`config.mk`:
```
export PLATFORM = ihp-sg13g2
export DESIGN_NAME = sseg_to_bin_seq
export DESIGN_NICKNAME = d
export VERILOG_FILES = /design/src/rtl/sseg_to_bin_seq.sv
export SDC_FILE = /design/constraint.sdc
export NUM_CORES = 1
export LEC_CHECK = 0
export ABC_AREA = 1
export BUFFER_PORTS_ARGS = -buffer_cell sg13g2_buf_2
export CAP_MARGIN = 15
export CORE_MARGIN = 20
export CORE_UTILIZATION = 40
export CTS_CLUSTER_SIZE = 4
export DETAILED_ROUTE_END_ITERATION = 16
export GPL_ROUTABILITY_DRIVEN = 0
export PLACE_DENSITY_LB_ADDON = 0.12
export SYNTH_ARGS = -nofsm -noshare
export SYNTH_HDL_FRONTEND = slang
export SYNTH_SLANG_ARGS = --single-unit
```
`constraint.sdc`:
```
create_clock -name clk -period 2.3 [get_ports clk]
set_input_delay 0.115 -clock clk [delete_from_list [all_inputs] [get_ports clk]]
set_output_delay 0.115 -clock clk [all_outputs]
set_load 0.01 [all_outputs]
```
`src/rtl/sseg_to_bin_seq.sv`:
```
// Sequential seven-segment to binary converter: captures two operands plus sign and
// operator digits, folds one digit per cycle MSD first, and presents registered results.
module sseg_to_bin_seq #(
  parameter int DIGITS = 3,
  parameter int WIDTH  = 10
) (
  input  logic                  clk,
  input  logic                  rst,
  input  logic                  start,
  input  logic [7*DIGITS-1:0]   ssegnum_a,
  input  logic [7*DIGITS-1:0]   ssegnum_b,
  input  logic [6:0]            signo_a,
  input  logic [6:0]            signo_b,
  input  logic [6:0]            operador,
  output logic [WIDTH-1:0]      num_a,
  output logic [WIDTH-1:0]      num_b,
  output logic                  sig_a,
  output logic                  sig_b,
  output logic [1:0]            oper,
  output logic                  busy,
  output logic                  done,
  output logic                  err,
  output logic                  ovf
);

  // state | meaning
  // IDLE  | waiting for start, results held
  // CONV  | one digit per cycle for both operands, MSD first
  // DONE  | results valid for one cycle, done pulse
  typedef enum logic [1:0] {IDLE, CONV, DONE} state_t;

  localparam int AW = WIDTH + 4;
  localparam int SW = 7 * DIGITS;
  localparam int CW = (DIGITS < 2) ? 1 : $clog2(DIGITS + 1);
  localparam logic [AW-1:0] MAXV = {4'b0000, {WIDTH{1'b1}}};

  state_t          state_q, state_d;
  logic [SW-1:0]   seg_a_q, seg_a_d, seg_b_q, seg_b_d;
  logic [6:0]      sgn_a_q, sgn_a_d, sgn_b_q, sgn_b_d, op_q, op_d;
  logic [AW-1:0]   acc_a_q, acc_a_d, acc_b_q, acc_b_d;
  logic [CW-1:0]   cnt_q, cnt_d;
  logic            err_q, err_d, ovf_q, ovf_d;
  logic [WIDTH-1:0] num_a_q, num_a_d, num_b_q, num_b_d;
  logic            sig_a_q, sig_a_d, sig_b_q, sig_b_d;
  logic [1:0]      oper_q, oper_d;
  logic            err_out_q, err_out_d, ovf_out_q, ovf_out_d;

  logic [4:0]      dec_a, dec_b;
  logic [AW:0]     step_a, step_b;
  logic            err_nx, ovf_nx, op_ok;
  logic [1:0]      op_code;

  // {illegal, value}; blank is a legal zero
  function automatic logic [4:0] dec_digit(input logic [6:0] p);
    case (p)
      7'b0000001: dec_digit = 5'd0;
      7'b1001111: dec_digit = 5'd1;
      7'b0010010: dec_digit = 5'd2;
      7'b0000110: dec_digit = 5'd3;
      7'b1001100: dec_digit = 5'd4;
      7'b0100100: dec_digit = 5'd5;
      7'b0100000: dec_digit = 5'd6;
      7'b0001111: dec_digit = 5'd7;
      7'b0000000: dec_digit = 5'd8;
      7'b0000100: dec_digit = 5'd9;
      7'b1111111: dec_digit = 5'd0;
      default:    dec_digit = 5'b10000;
    endcase
  endfunction

  // {saturated, next_acc}; acc never exceeds MAXV so the product fits in AW bits
  function automatic logic [AW:0] acc_step(input logic [AW-1:0] acc, input logic [3:0] d);
    logic [AW-1:0] t;
    t = acc * AW'(10) + AW'(d);
    if (t > MAXV) acc_step = {1'b1, MAXV};
    else          acc_step = {1'b0, t};
  endfunction

  always_comb begin
    state_d   = state_q;
    seg_a_d   = seg_a_q;
    seg_b_d   = seg_b_q;
    sgn_a_d   = sgn_a_q;
    sgn_b_d   = sgn_b_q;
    op_d      = op_q;
    acc_a_d   = acc_a_q;
    acc_b_d   = acc_b_q;
    cnt_d     = cnt_q;
    err_d     = err_q;
    ovf_d     = ovf_q;
    num_a_d   = num_a_q;
    num_b_d   = num_b_q;
    sig_a_d   = sig_a_q;
    sig_b_d   = sig_b_q;
    oper_d    = oper_q;
    err_out_d = err_out_q;
    ovf_out_d = ovf_out_q;

    dec_a  = dec_digit(seg_a_q[SW-1 -: 7]);
    dec_b  = dec_digit(seg_b_q[SW-1 -: 7]);
    step_a = acc_step(acc_a_q, dec_a[3:0]);
    step_b = acc_step(acc_b_q, dec_b[3:0]);
    err_nx = err_q | dec_a[4] | dec_b[4];
    ovf_nx = ovf_q | step_a[AW] | step_b[AW];

    op_ok   = 1'b1;
    op_code = 2'd0;
    case (op_q)
      7'b1101100: op_code = 2'd0;
      7'b1111110: op_code = 2'd1;
      7'b1001000: op_code = 2'd2;
      7'b1011011: op_code = 2'd3;
      default:    op_ok   = 1'b0;
    endcase

    case (state_q)
      IDLE: begin
        if (start) begin
          state_d = CONV;
          seg_a_d = ssegnum_a;
          seg_b_d = ssegnum_b;
          sgn_a_d = signo_a;
          sgn_b_d = signo_b;
          op_d    = operador;
          acc_a_d = '0;
          acc_b_d = '0;
          cnt_d   = CW'(DIGITS - 1);
          err_d   = 1'b0;
          ovf_d   = 1'b0;
        end
      end
      CONV: begin
        seg_a_d = seg_a_q << 7;
        seg_b_d = seg_b_q << 7;
        acc_a_d = step_a[AW-1:0];
        acc_b_d = step_b[AW-1:0];
        err_d   = err_nx;
        ovf_d   = ovf_nx;
        if (cnt_q == '0) begin
          // results land on the edge entering DONE so they are valid with the pulse
          state_d   = DONE;
          num_a_d   = step_a[WIDTH-1:0];
          num_b_d   = step_b[WIDTH-1:0];
          sig_a_d   = (sgn_a_q != 7'b1111111);
          sig_b_d   = (sgn_b_q != 7'b1111111);
          if (op_ok) oper_d = op_code;
          err_out_d = err_nx | ~op_ok;
          ovf_out_d = ovf_nx;
        end else begin
          cnt_d = cnt_q - 1'b1;
        end
      end
      DONE:    state_d = IDLE;
      default: state_d = IDLE;
    endcase
  end

  always_ff @(posedge clk) begin
    if (rst) begin
      state_q   <= IDLE;
      seg_a_q   <= '0;
      seg_b_q   <= '0;
      sgn_a_q   <= '0;
      sgn_b_q   <= '0;
      op_q      <= '0;
      acc_a_q   <= '0;
      acc_b_q   <= '0;
      cnt_q     <= '0;
      err_q     <= 1'b0;
      ovf_q     <= 1'b0;
      num_a_q   <= '0;
      num_b_q   <= '0;
      sig_a_q   <= 1'b0;
      sig_b_q   <= 1'b0;
      oper_q    <= '0;
      err_out_q <= 1'b0;
      ovf_out_q <= 1'b0;
    end else begin
      state_q   <= state_d;
      seg_a_q   <= seg_a_d;
      seg_b_q   <= seg_b_d;
      sgn_a_q   <= sgn_a_d;
      sgn_b_q   <= sgn_b_d;
      op_q      <= op_d;
      acc_a_q   <= acc_a_d;
      acc_b_q   <= acc_b_d;
      cnt_q     <= cnt_d;
      err_q     <= err_d;
      ovf_q     <= ovf_d;
      num_a_q   <= num_a_d;
      num_b_q   <= num_b_d;
      sig_a_q   <= sig_a_d;
      sig_b_q   <= sig_b_d;
      oper_q    <= oper_d;
      err_out_q <= err_out_d;
      ovf_out_q <= ovf_out_d;
    end
  end

  assign num_a = num_a_q;
  assign num_b = num_b_q;
  assign sig_a = sig_a_q;
  assign sig_b = sig_b_q;
  assign oper  = oper_q;
  assign err   = err_out_q;
  assign ovf   = ovf_out_q;
  assign busy  = (state_q != IDLE);
  assign done  = (state_q == DONE);

endmodule
```
# Yosys cells after proc, flatten, opt, wreduce, memory -nomap -nowiden
# Index checks and enable logic that the tools add are counted.
# W data, S select, Z words.
[word_totals]
input_bits = 66
wordCells = 99
register_bits = 123
[classes]
bitwise_logic = 6
muxes = 22
n_addsub = 3
n_lt_le_gt_ge = 2
n_eq_ne = 31
multipliers = 2
reduce_logical = 15
[ops]
columns = ["operator", "count"]
rows = [
  ["$pmux W5 S10", 2],
  ["$pmux W21 S2", 2],
  ["$eq A7 B7 Y1 const B", 10],
  ["$pmux W14 S2", 2],
  ["$mux W21", 2],
  ["$mux W15", 2],
  ["$add A14 B4 Y14", 2],
  ["$eq A7 B3 Y1 const B", 4],
  ["$eq A7 B6 Y1 const B", 4],
  ["$gt A14 B10 Y1 const B", 2],
  ["$mul A14 B3 Y13 const B", 2],
  ["$eq A7 B1 Y1 const B", 2],
  ["$eq A7 B4 Y1 const B", 2],
  ["$eq A7 B5 Y1 const B", 2],
  ["$logic_not A7 Y1", 2],
  ["$mux W14", 1],
  ["$ne A7 B7 Y1 const B", 2],
  ["$mux W2", 4],
  ["$pmux W2 S2", 2],
  ["$reduce_and A2 Y1", 4],
  ["$ne A2 B2 Y1 const B", 3],
  ["$pmux W2 S3", 1],
  ["$reduce_and A3 Y1", 2],
  ["$or A1 B1 Y1", 5],
  ["10 further kinds", 15],
]

# Depth between registers and ports, before layout
# Gate-level depths: netlist (run 1).
[logic_depth]
depth_word = 9
mapped_depth = 20
ltp_nobuf = 20

# Worst setup path before layout (run 1)
# OpenSTA, ideal clock, no wires.
[synth_timing]
path_type = "reg2reg"
from = "reg acc_a_q[2]"
to = "reg ovf_q"
t_arrival_ns = 1.545
path_stages_with_launch = 19
required_ns = 2.181
path_slack_ns = 0.636
n_path_buf = 0
cell_sequence = "dfrbpq_1 > nand2_2 > o21ai_1 > nand2_2 > nand2_1 > nand2_2 > nor2b_2 > nand2_2 > nand2_2 > nand3_1 > nand2_1 > xor2_1 > nand2_1 > nor3_2 > nand2_2 > nor2_2 > nand2_2 > nand2_1 > nand2_1"
[synth_between]
elab_chain_len = 7
[synth_rtl]
columns = ["element", "line", "source"]
rows = [
  ["start: declaration", "40", "logic [AW-1:0] acc_a_q, acc_a_d, acc_b_q, acc_b_d;"],
  ["start signal: assignment", "166", "acc_a_q <= '0;"],
  ["start signal: assignment", "185", "acc_a_q <= acc_a_d;"],
  ["$mul A14 B3 Y13", "74", "t = acc * AW'(10) + AW'(d);"],
  ["$add A14 B4 Y14", "74", ""],
  ["$gt A14 B10 Y1", "75", "if (t > MAXV) acc_step = {1'b1, MAXV};"],
  ["$mux W15", "75", ""],
  ["$or A1 B1 Y1 (2 in series)", "104", "ovf_nx = ovf_q | step_a[AW] | step_b[AW];"],
  ["$pmux W1 S2", "116", "case (state_q)"],
  ["end signal: assignment", "189", "ovf_q <= ovf_d;"],
  ["end: declaration", "42", "logic err_q, err_d, ovf_q, ovf_d;"],
]
# No other way between the ends.
# A chain may end at the register's enable or synchronous reset.

# Worst setup path after layout (run 1)
[layout_timing]
from = "reg acc_b_q[2]"
to = "reg acc_b_q[0]"
[layout_between]
elab_chain_len = 5
[layout_rtl]
columns = ["element", "line", "source"]
rows = [
  ["start: declaration", "40", ""],
  ["start signal: assignment", "167", "acc_b_q <= '0;"],
  ["start signal: assignment", "186", "acc_b_q <= acc_b_d;"],
  ["$mul A14 B3 Y13", "74", ""],
  ["$add A14 B4 Y14", "74", ""],
  ["$gt A14 B10 Y1", "75", ""],
  ["$mux W15", "75", ""],
  ["$pmux W14 S2", "116", ""],
]
# No other way between the ends.

==> key figures, run 1 <==
Critical path
  – Worst Setup End Kind: flop
  – Startpoint Class: flop
  – Worst EP required: 2.55 ns
  – WS Path Type: reg -> reg
  – Critical Path AT: between 2 and 2.5 ns
  – CP max FO: 8

Timing
  – Slew @ Worst Pin: 0.258 ns
  – Max-fanout violation count: 1
  – Crit share post-route: 0.879
  – Setup TNS Final: 0 ns
  – Tmin final: 2.02 ns
  – # setup viols final: 0
  – Max-slew violation count: 0
  – Final hold violation count: 0
  – FMAX: 0.495 GHz
  – Slew HR: 0.897
  – Worst Skew: around 0.0046 ns
  – Setup WS post-layout: around 0.28 ns
  – Unrepaired setup endpoints after global routing: false

Route
  – Routed wire length: 24000 microns
  – Initial drt markers: 225
  – DR pass1 iterations: 4
  – DR vias: 6189
  – Via density: 5.12
  – DRT antenna net count: 0
  – Drt wl/cell: 19.8 microns
  – # DRC: 0

Clock tree
  – Sink Count: 115
  – Cts bufs inserted: 49
  – Worst-Skew Late Latency: between 0.3 and 0.4 ns
  – CTS tree: built
  – Clock Path Buffers: 3
  – Clock root buffer: buf_8
  – Number of gates resized after CTS: 0
  – H-tree depth: 5
  – Worst-path clk slew: ~0.020 ns

Yosys
  – Most instantiated cells after synthesis: dfrbpq_1, nand2_1, a21oi_1, inv_1, o21ai_1
  – Synth Instances: 861
  – Main area contributors after synthesis: dfrbpq_1, a21oi_1, nand2_1
  – Syn_area_per_cell: about 15 sq um
  – Proportion of netlist area held by the largest area contributor: 0.449
  – Synthesized cell area: roughly 13000 sq um
  – Netlist cell types: 32
  – Seq cells post-synth: about 120
  – Post-synth top area cell: dfrbpq_1
  – Dominant cell by count in the synthesized netlist: dfrbpq_1
  – Prevailing post-synth register cell: dfrbpq_1
  – Yosys warning count: 1
  – Post-synthesis sequential area ratio: 0.449

Placed design
  – Area after DPL: about 14000 sq um
  – DP Wirelength: 18100 microns
  – PortBufs: a little over 90
  – Pre-CTS setup slack: 0.195 ns

Outcome
  – Failing checks: max-fanout violations
  – Run status: complete, but fails checks

Global routing
  – First-pass GRT wire length: 38900 microns
  – Initial antenna violation count: 0
  – GR Overflow Total: 0
  – Largest net degree at the start of global routing: 17
  – Overall Global Routing Usage: 0.0691
  – Vias in the first global route: about 6600

Power and ir drop
  – Peak VDD IR: 3.93 mV
  – Total power: 6.44 mW
  – Cell leakage power: 970 nW
  – P per Cell Area: 383 nW/um^2

Die
  – Die W: ~220 microns
  – Initial Utilization: 0.409
  – Tap Cells: 0
  – Die area: between 40000 and 50000 sq um
  – CORE AREA: 30700 sq um
  – Io pins: 94
  – Core Rows: 46
  – Die Y: 217 microns

Finish
  – Nets: 1263
  – Area Overhead vs Synth: 33.9%
  – Share of cells above drive strength 1: 0.190
  – Post-route cell area: 16800 sq um
  – Diode count: 0

Worst hold path
  – Hold Path Class: in -> reg

Run
  – Max-Cap Viols: 0
[cell usage in the layout (no fill, tap or decap), drive strengths merged]
cell type / netlist / layout
buf: 46 / 203
nand2: 131 / 131
dfrbpq: 115 / 115
tiehi: 1 / 115
a21oi: 101 / 101
inv: 82 / 95
nor2: 71 / 71
o21ai: 69 / 69
dlygate4sd3: 0 / 63
nor2b: 59 / 59
nand3: 38 / 38
nor3: 28 / 28
xnor2: 25 / 25
xor2: 24 / 24
a22oi: 21 / 21
nand2b: 16 / 16
nand4: 10 / 10
a21o: 10 / 10
nor4: 7 / 7
nand3b: 2 / 2
and3: 2 / 2
a221oi: 2 / 2
or2: 1 / 1
[critical path, cell delays in order, from the launching register on]
cell	delay, ns
dfrbpq_1	0.24
nand2_2	0.09
o21ai_1	0.14
nand2_1	0.11
nand2_2	0.06
nand3_1	0.09
nand2b_1	0.08
nand2_1	0.06
nand2_1	0.04
nand2_1	0.06
xnor2_1	0.12
nand2b_1	0.11
nor2_1	0.07
nand2_1	0.07
nor3_2	0.19
buf_2	0.21
nand2_1	0.07
nand2_1	0.04
nand2_1	0.05
[cells by family (layout without fill, tap and decap cells)]
group           count (synthesis)  in the layout  synth area share
flops                         115            115             0.449
xor+xnor                       49             49            0.0567
compound gates                203            203             0.155
simple gates                  365            365             0.265
other cells                     1            115          0.000578
buf+inv                       128            361            0.0737
[final timing paths]
kind	from	end	slack [ns]	depth (start not counted)
min	start	op_q[5]	0.05	3
min reg2reg	sgn_b_q[1]	sgn_b_q[1]	0.28	2
max	acc_b_q[2]	acc_b_q[0]	0.28	18
max reg2reg	acc_b_q[2]	acc_b_q[0]	0.28	18
[layout make-up]
class	instances	area (sq um)
multi-input combinational	617	5990
clock buffer	49	1500
sequential	115	5630
fill	1780	13900
timing repair buffer	217	2320
clock inverter	13	70.8
tie	115	835
inverter	82	457
[timing repair]
| action | CTS | global route |
|---|---|---|
| setup buffers | 0 | 1 |
| setup endpoints to repair | 0 | 5 |
| hold buffers | 63 | 0 |
| hold endpoints to repair | 63 | 0 |
[power breakdown]
part           internal [mW]  switching (mW)
Clock                   2.07           0.813
Sequential              2.89          0.0608
Combinational          0.275           0.316
Total                   5.24            1.19
[sequential cells by signal, summed over array words and instances, names as in the netlist, 2 cells and up]
register	count
sgn_b_q	7
num_b	10
cnt_q	2
acc_a_q	10
sgn_a_q	7
seg_a_q	21
state_q	2
op_q	7
num_a	10
seg_b_q	21
oper	2
acc_b_q	10
[metrics by stage]
stage | cells | utilization | hold slack, ns
final | 1208 | 0.547 | 0.0462
after global routing | 1208 | 0.547 | 0.0501
after CTS | 1207 | 0.547 | 0.0208
after detailed placement | 1082 | 0.462 | 0.282
after global placement | 1082 | 0.462 | 0.281
after floorplan | 975 | - | 0.239
[metal layers]
layer   vias to the layer above  wire (microns)  part of all wire  GRT usage
Metal2                     2615           12900              0.54      0.169
Metal4                        0             469             0.020   0.000839
Metal3                       84           10600              0.44      0.112
Metal1                     3490               -                 -          -
Metal5                        -               0                 0          0
(Power assumes the default switching activity.)
==> inputs of run 2 (changes only) <==
--- a/config.mk
+++ b/config.mk
@@ -16,2 +16,3 @@
 export PLACE_DENSITY_LB_ADDON = 0.12
+export SKIP_CTS_REPAIR_TIMING = 1
 export SYNTH_ARGS = -nofsm -noshare
==> constraint.sdc (replaced) <==
create_clock -name clk -period 2.3 [get_ports clk]
set_input_delay 0.23 -clock clk [delete_from_list [all_inputs] [get_ports clk]]
set_output_delay 0.23 -clock clk [all_outputs]
set_load 0.01 [all_outputs]
==> run 2 against run 1 <==
The run still ends with max-fanout violations unresolved. Wire length decreased by 4.3%. Non-clock buffer count down 62. Global-route usage is 0.24 points lower. Hold slack better by 0.012 ns. Clock skew is essentially flat. Critical path depth is the same. Count of clock-buffer cells in the layout did not move. Flip-flop and latch count did not move. Largest cell class unchanged.
==> key figures, run 2 (synthesis results as in run 1) <==
Clock tree
  – Worst-path clk slew: 0.02 ns (about the same)
  – Worst-Skew Late Latency: 0.37 ns (about the same)
  – Clock root buffer: buf_8
  – H-tree depth: 5 (unchanged)
  – Clock Path Buffers: 3 (unchanged)
  – Sink Count: 115 (unchanged)
  – Cts bufs inserted: 49 (unchanged)
  – CTS tree: built

Timing
  – Crit share post-route: 0.862 (-0.0163)
  – Tmin final: 1.98 ns (-0.0375 ns)
  – Setup TNS Final: 0 ns (unchanged)
  – Final hold violation count: 0 (unchanged)
  – Max-fanout violation count: 1 (unchanged)
  – Max-slew violation count: 0 (unchanged)
  – FMAX: 0.504 GHz (+1.9%)
  – Unrepaired setup endpoints after global routing: false
  – # setup viols final: 0 (unchanged)
  – Slew @ Worst Pin: 0.265 ns (+0.00670 ns)
  – Worst Skew: 0.00459 ns (-0.00000789 ns)
  – Slew HR: 0.894 (-0.00267)

Route
  – DRT antenna net count: 0 (unchanged)
  – DR vias: 5936 (-4.1%)
  – Max layer used: Metal5
  – Metal2 WL: 12100 microns (-5.7%)
  – Initial drt markers: 185 (-18%)
  – Metal4 routed WL: 63 microns (-87%)
  – Routed wire length: 22900 microns (-4.3%)
  – DR WL Metal3: 10700 microns (+0.86%)
  – Drt wl/cell: 20.0 microns (+0.89%)
  – Via density: 5.18 (+1.1%)
  – # DRC: 0 (unchanged)
  – DR pass1 iterations: 5 (+1)

Critical path
  – Critical Path AT: 2.23 ns (-0.04 ns)
  – Largest delay share family, worst path: simple AND/OR/NAND/NOR gates
  – Worst EP required: 2.55 ns (about the same)
  – WS Path Type: reg -> reg
  – CP max FO: 7 (-1)
  – Crit path max-delay cell type: dfrbpq_1
  – Buf/Inv on CP: 1 (unchanged)
  – Worst Setup End Kind: flop
  – Crit path cell chain: nand2_2 -> o21ai_1 -> nand2_1 -> nand2_2 -> nand3_1 -> nand2b_1 -> nand2_1 -> nand2_1 -> nand2_1 -> xnor2_1 -> nand2b_1 -> nor2_1 -> nand2_1 -> nor3_2 -> buf_1 -> nand2_1 -> nand2_1 -> nand2_1
  – Slowest Stage Delay on Critical Path: 0.24 ns (about the same)
  – Startpoint Class: flop
  – Cell repeated most along the worst path: nand2_1

Power and ir drop
  – Cell leakage power: 1010 nW (+3.8%)
  – P per Cell Area: 403 nW/um^2 (+5.3%)
  – Peak VDD IR: 8.64 mV (+120%)
  – Total power: 6.36 mW (-1.1%)

Worst hold path
  – Hold Path Class: in -> reg

Outcome
  – Failing checks: max-fanout violations
  – Run status: complete, but fails checks

Finish
  – Share of cells above drive strength 1: 0.199 (+0.00856)
  – Nets: 1201 (-4.9%)
  – Largest registers: seg_a_q: 21 flops, seg_b_q: 21 flops
  – Diode count: 0 (unchanged)
  – Most frequent cells in the layout: dfrbpq_1, tiehi, nand2_1
  – Area Overhead vs Synth: 25.8%

Global routing
  – Overall Global Routing Usage: 0.0667 (-0.00243)
  – Vias in the first global route: 6365 (-4.0%)
  – GR Overflow Total: 0 (unchanged)
  – Largest net degree at the start of global routing: 17 (unchanged)
  – First-pass GRT wire length: 37300 microns (-4.0%)
  – Initial antenna violation count: 0 (unchanged)

Die
  – Core Rows: 46 (unchanged)
  – Tap Cells: 0 (unchanged)
  – CORE AREA: 30700 sq um (unchanged)
  – Die area: 47200 sq um (unchanged)
  – Io pins: 94 (unchanged)
  – Die W: 217 microns (unchanged)
  – Initial Utilization: 0.409 (unchanged)
  – Die Y: 217 microns (unchanged)

Run
  – Max-Cap Viols: 0 (unchanged)

Placed design
  – DP Wirelength: 17900 microns (-0.75%)
  – PortBufs: 93 (unchanged)
run 2: metal layers:
layer,global-route usage,up-vias
Metal5,0,-
Metal4,0,2
Metal3,0.114,22
Metal2,0.157,2537
Metal1,-,3375
run 2: report_power, final:
part           switching (mW)  total, mW  internal (mW)
Sequential             0.0597       2.95           2.89
Clock                   0.809       2.88           2.07
Combinational           0.308      0.526          0.218
run 2: worst reg2reg max path: cells and delay by family, from the launching register on:
kind / cells / stage delay (ns)
xor gates and xnor gates: 1 / 0.12
and+or+nand+nor: 15 / 1.14
buffers and inverters: 1 / 0.21
DFF: 1 / 0.24
AOI/OAI and AO/OA: 1 / 0.15
run 2: cell type report:
class	count	area, sq um
fillers	1884	14900
multi-input cells	617	5990
flip-flops and latches	115	5630
clock buffers	49	1500
repair buffers	155	1300
tie cells	115	835
inverters	82	457
clock inverters	13	70.8
run 2: metrics by stage:
step	hold WS [ns]	util	instances	setup WS, ns	area [sq um]
finish	0.0582	0.514	1146	0.317	15800
global route	0.0290	0.514	1146	0.0725	15800
CTS	0.0330	0.514	1145	0.169	15800
detailed placement	0.279	0.462	1083	0.194	14200
global placement	0.278	0.462	1083	0.273	14200
floorplan	0.266	-	975	0.636	13400
run 2: worst paths after layout:
| check | start | to | slack (ns) | cells after the start |
|---|---|---|---|---|
| setup / recovery | acc_b_q[2] | acc_b_q[0] | 0.32 | 18 |
| hold / removal | ssegnum_b[0] | seg_b_q[0] | 0.06 | 3 |
| setup reg to reg | acc_b_q[2] | acc_b_q[0] | 0.32 | 18 |
| hold reg to reg | sgn_b_q[2] | sgn_b_q[2] | 0.29 | 2 |
==> inputs of run 3 (changes only) <==
Settings changed: CORE_ASPECT_RATIO from default to 0.75, CORE_MARGIN 20 to 24.
==> run 3 against run 2 <==
The flow still finishes with violations (max-fanout violations). Critical path depth is 1 lower. Combinational power is 2% higher. Via count is 0.30% higher. Clock power hardly changed. Clock skew is 0.0024 ns higher. Global-route usage hardly changed. Utilization is 0.97 points higher. Register-to-register slack worse by 0.02 ns. Highest routed layer is now Metal4.
==> key figures, run 3 (synthesis results as in run 1) <==
Critical path
  – Crit path cell chain: nand2_2 -> o21ai_1 -> nand2_1 -> nand2_2 -> nand3_1 -> nand2b_1 -> nand2_1 -> nand2_1 -> nand2_1 -> xnor2_1 -> a21oi_1 -> nand3_1 -> nor2_1 -> nand3_1 -> buf_1 -> nor3_2 -> nor2b_2
  – Cell repeated most along the worst path: nand2_1
  – Slowest Stage Delay on Critical Path: 0.24 ns (about the same)
  – CP max FO: 6 (-1)
  – Critical Path AT: 2.26 ns (+0.03 ns)
  – Worst Setup End Kind: flop
  – WS Path Type: reg -> reg
  – Startpoint Class: flop
  – Worst EP required: 2.55 ns (about the same)
  – Crit path max-delay cell type: dfrbpq_1

Power and ir drop
  – Cell leakage power: 979 nW (-2.8%)
  – Clock network fraction of design power: 0.454 (about the same)
  – Sw frac: 0.189 (+0.00445)
  – P per Cell Area: 405 nW/um^2 (+0.57%)
  – Comb power frac: 0.084 (about the same)
  – Total power: 6.40 mW (+0.56%)
  – Sw power: 1.21 mW (+3.0%)
  – Peak VDD IR: 9.19 mV (+6.4%)
  – Sequential share of power: 0.462 (-0.002)
  – Internal power: 5.19 mW (about the same)

Route
  – Routed wire length: 24700 microns (+7.4%)
  – # DRC: 0 (unchanged)
  – Drt wl/cell: 21.5 microns (+7.4%)
  – DRT antenna net count: 0 (unchanged)
  – DR vias: 5954 (+0.30%)
  – Via density: 5.20 (+0.30%)
  – Initial drt markers: 188 (+1.6%)
  – DR pass1 iterations: 4 (-1)

Die
  – Core Rows: 39 (-15%)
  – Die area: 50900 sq um (+7.9%)
  – Io pins: 94 (unchanged)
  – Initial Utilization: 0.416 (+0.00772)
  – Tap Cells: 0 (unchanged)
  – Die W: 253 microns (+16%)
  – Die Y: 201 microns (-7.2%)
  – CORE AREA: 30100 sq um (-1.9%)

Clock tree
  – Worst-path clk slew: 0.02 ns (about the same)
  – Clock Path Buffers: 3 (unchanged)
  – Worst-Skew Late Latency: 0.37 ns (about the same)
  – Clock root buffer: buf_8
  – H-tree depth: 5 (unchanged)
  – CTS tree: built
  – Cts bufs inserted: 49 (unchanged)
  – Sink Count: 115 (unchanged)

Global routing
  – Overall Global Routing Usage: 0.0668 (+0.000121)
  – Initial antenna violation count: 0 (unchanged)
  – Vias in the first global route: 6437 (+1.1%)
  – Metal4 Use GR: 0 (unchanged)
  – GR Overflow Total: 0 (unchanged)
  – Largest net degree at the start of global routing: 17 (unchanged)
  – Global route hottest layer: Metal2
  – Metal3 Track Usage GR: 0.118 (+0.00388)
  – Routing usage on Metal2: 0.154 (-0.00360)
  – First-pass GRT wire length: 39500 microns (+5.8%)

Timing
  – Hold_ws: 0.0567 ns (-0.00158 ns)
  – Max-fanout violation count: 1 (unchanged)
  – Slew @ Worst Pin: 0.389 ns (+0.124 ns)
  – Max-slew violation count: 0 (unchanged)
  – # setup viols final: 0 (unchanged)
  – Worst Skew: 0.00697 ns (+0.00238 ns)
  – Final hold violation count: 0 (unchanged)
  – Tmin final: 2.01 ns (+0.0248 ns)
  – FMAX: 0.498 GHz (-1.2%)
  – Slew HR: 0.845 (-0.0494)
  – Setup TNS Final: 0 ns (unchanged)
  – Setup WS post-layout: 0.292 ns (-0.0248 ns)
  – Unrepaired setup endpoints after global routing: false
  – Crit share post-route: 0.873 (+0.0108)

Placed design
  – Area after DPL: 14200 sq um (about the same)
  – PortBufs: 93 (unchanged)
  – Pre-CTS setup slack: 0.324 ns (+0.130 ns)
  – DP Wirelength: 19400 microns (+8.0%)

Outcome
  – Run status: complete, but fails checks
  – Failing checks: max-fanout violations

Run
  – Max-Cap Viols: 0 (unchanged)

Finish
  – Post-route cell area: 15800 sq um (about the same)
  – Area Overhead vs Synth: 25.8% (about the same)
  – Most frequent cells in the layout: dfrbpq_1, tiehi, nand2_1
  – Largest registers: seg_a_q: 21 flops, seg_b_q: 21 flops
  – Multi-input logic area: 5990 sq um (unchanged)
  – Fillers: 1793 (-4.8%)
  – Diode count: 0 (unchanged)
  – Sequential cell area: 5630 sq um (unchanged)
  – Share of cells above drive strength 1: 0.201 (+0.00175)
  – Nets: 1201 (unchanged)

Worst hold path
  – Hold Path Class: in -> reg
==> run 3: cell count changes in the layout (fill, tap and decap cells not counted) <==
cell and delta:
buf_4 -1, buf_2 +3, buf_1 -2
==> run 3: worst paths after layout <==
kind | cells past startpoint | start | slack [ns] | endpoint
worst max-delay path | 17 | acc_b_q[2] | 0.29 | num_b[7]
worst min-delay path | 3 | ssegnum_a[6] | 0.06 | seg_a_q[6]
worst max register to register | 17 | acc_b_q[2] | 0.29 | num_b[7]
worst min register to register | 2 | sgn_a_q[1] | 0.29 | sgn_a_q[1]
==> run 3: metal layers <==
layer / wire [microns] / vias up / part of all wire
Metal5: 0 / - / 0
Metal4: 178 / 0 / 0.0072
Metal3: 12100 / 45 / 0.49
Metal2: 12400 / 2534 / 0.50
Metal1: - / 3375 / -
==> run 3: layout make-up <==
| type | instances | share of cell area |
|---|---|---|
| flip-flops and latches | 115 | 0.357 |
| repair buffers | 155 | 0.0824 |
| tie cells | 115 | 0.0529 |
| clock inverters | 13 | 0.00448 |
| multi-input cells | 617 | 0.379 |
| inverters | 82 | 0.0290 |
| clock buffers | 49 | 0.0953 |
==> run 3: through the flow <==
step,instances,util
global route,1146,0.524
global placement,1084,0.471
CTS,1146,0.524
detailed placement,1084,0.471
floorplan,975,-
finish,1146,0.524
==> run 3: power by group through the flow <==
stage / Clock (mW) / Combinational (mW) / Sequential, mW
4_1_cts: 2.94 / 0.539 / 2.96
6_report: 2.91 / 0.536 / 2.96
3_3_place_gp: 0 / 0.535 / 2.98
5_1_grt: 3.05 / 0.610 / 2.97
3_5_place_dp: 0 / 0.536 / 2.98
2_1_floorplan: 0 / 0.370 / 2.97
==> run 3: critical path: cells and delay by family, from the launching register on <==
kind	cells	cell delay, ns
buffers and inverters	1	0.22
XOR/XNOR	1	0.13
AO/OA/AOI/OAI	2	0.22
flip-flops	1	0.24
AND/OR/NAND/NOR	13	1.10
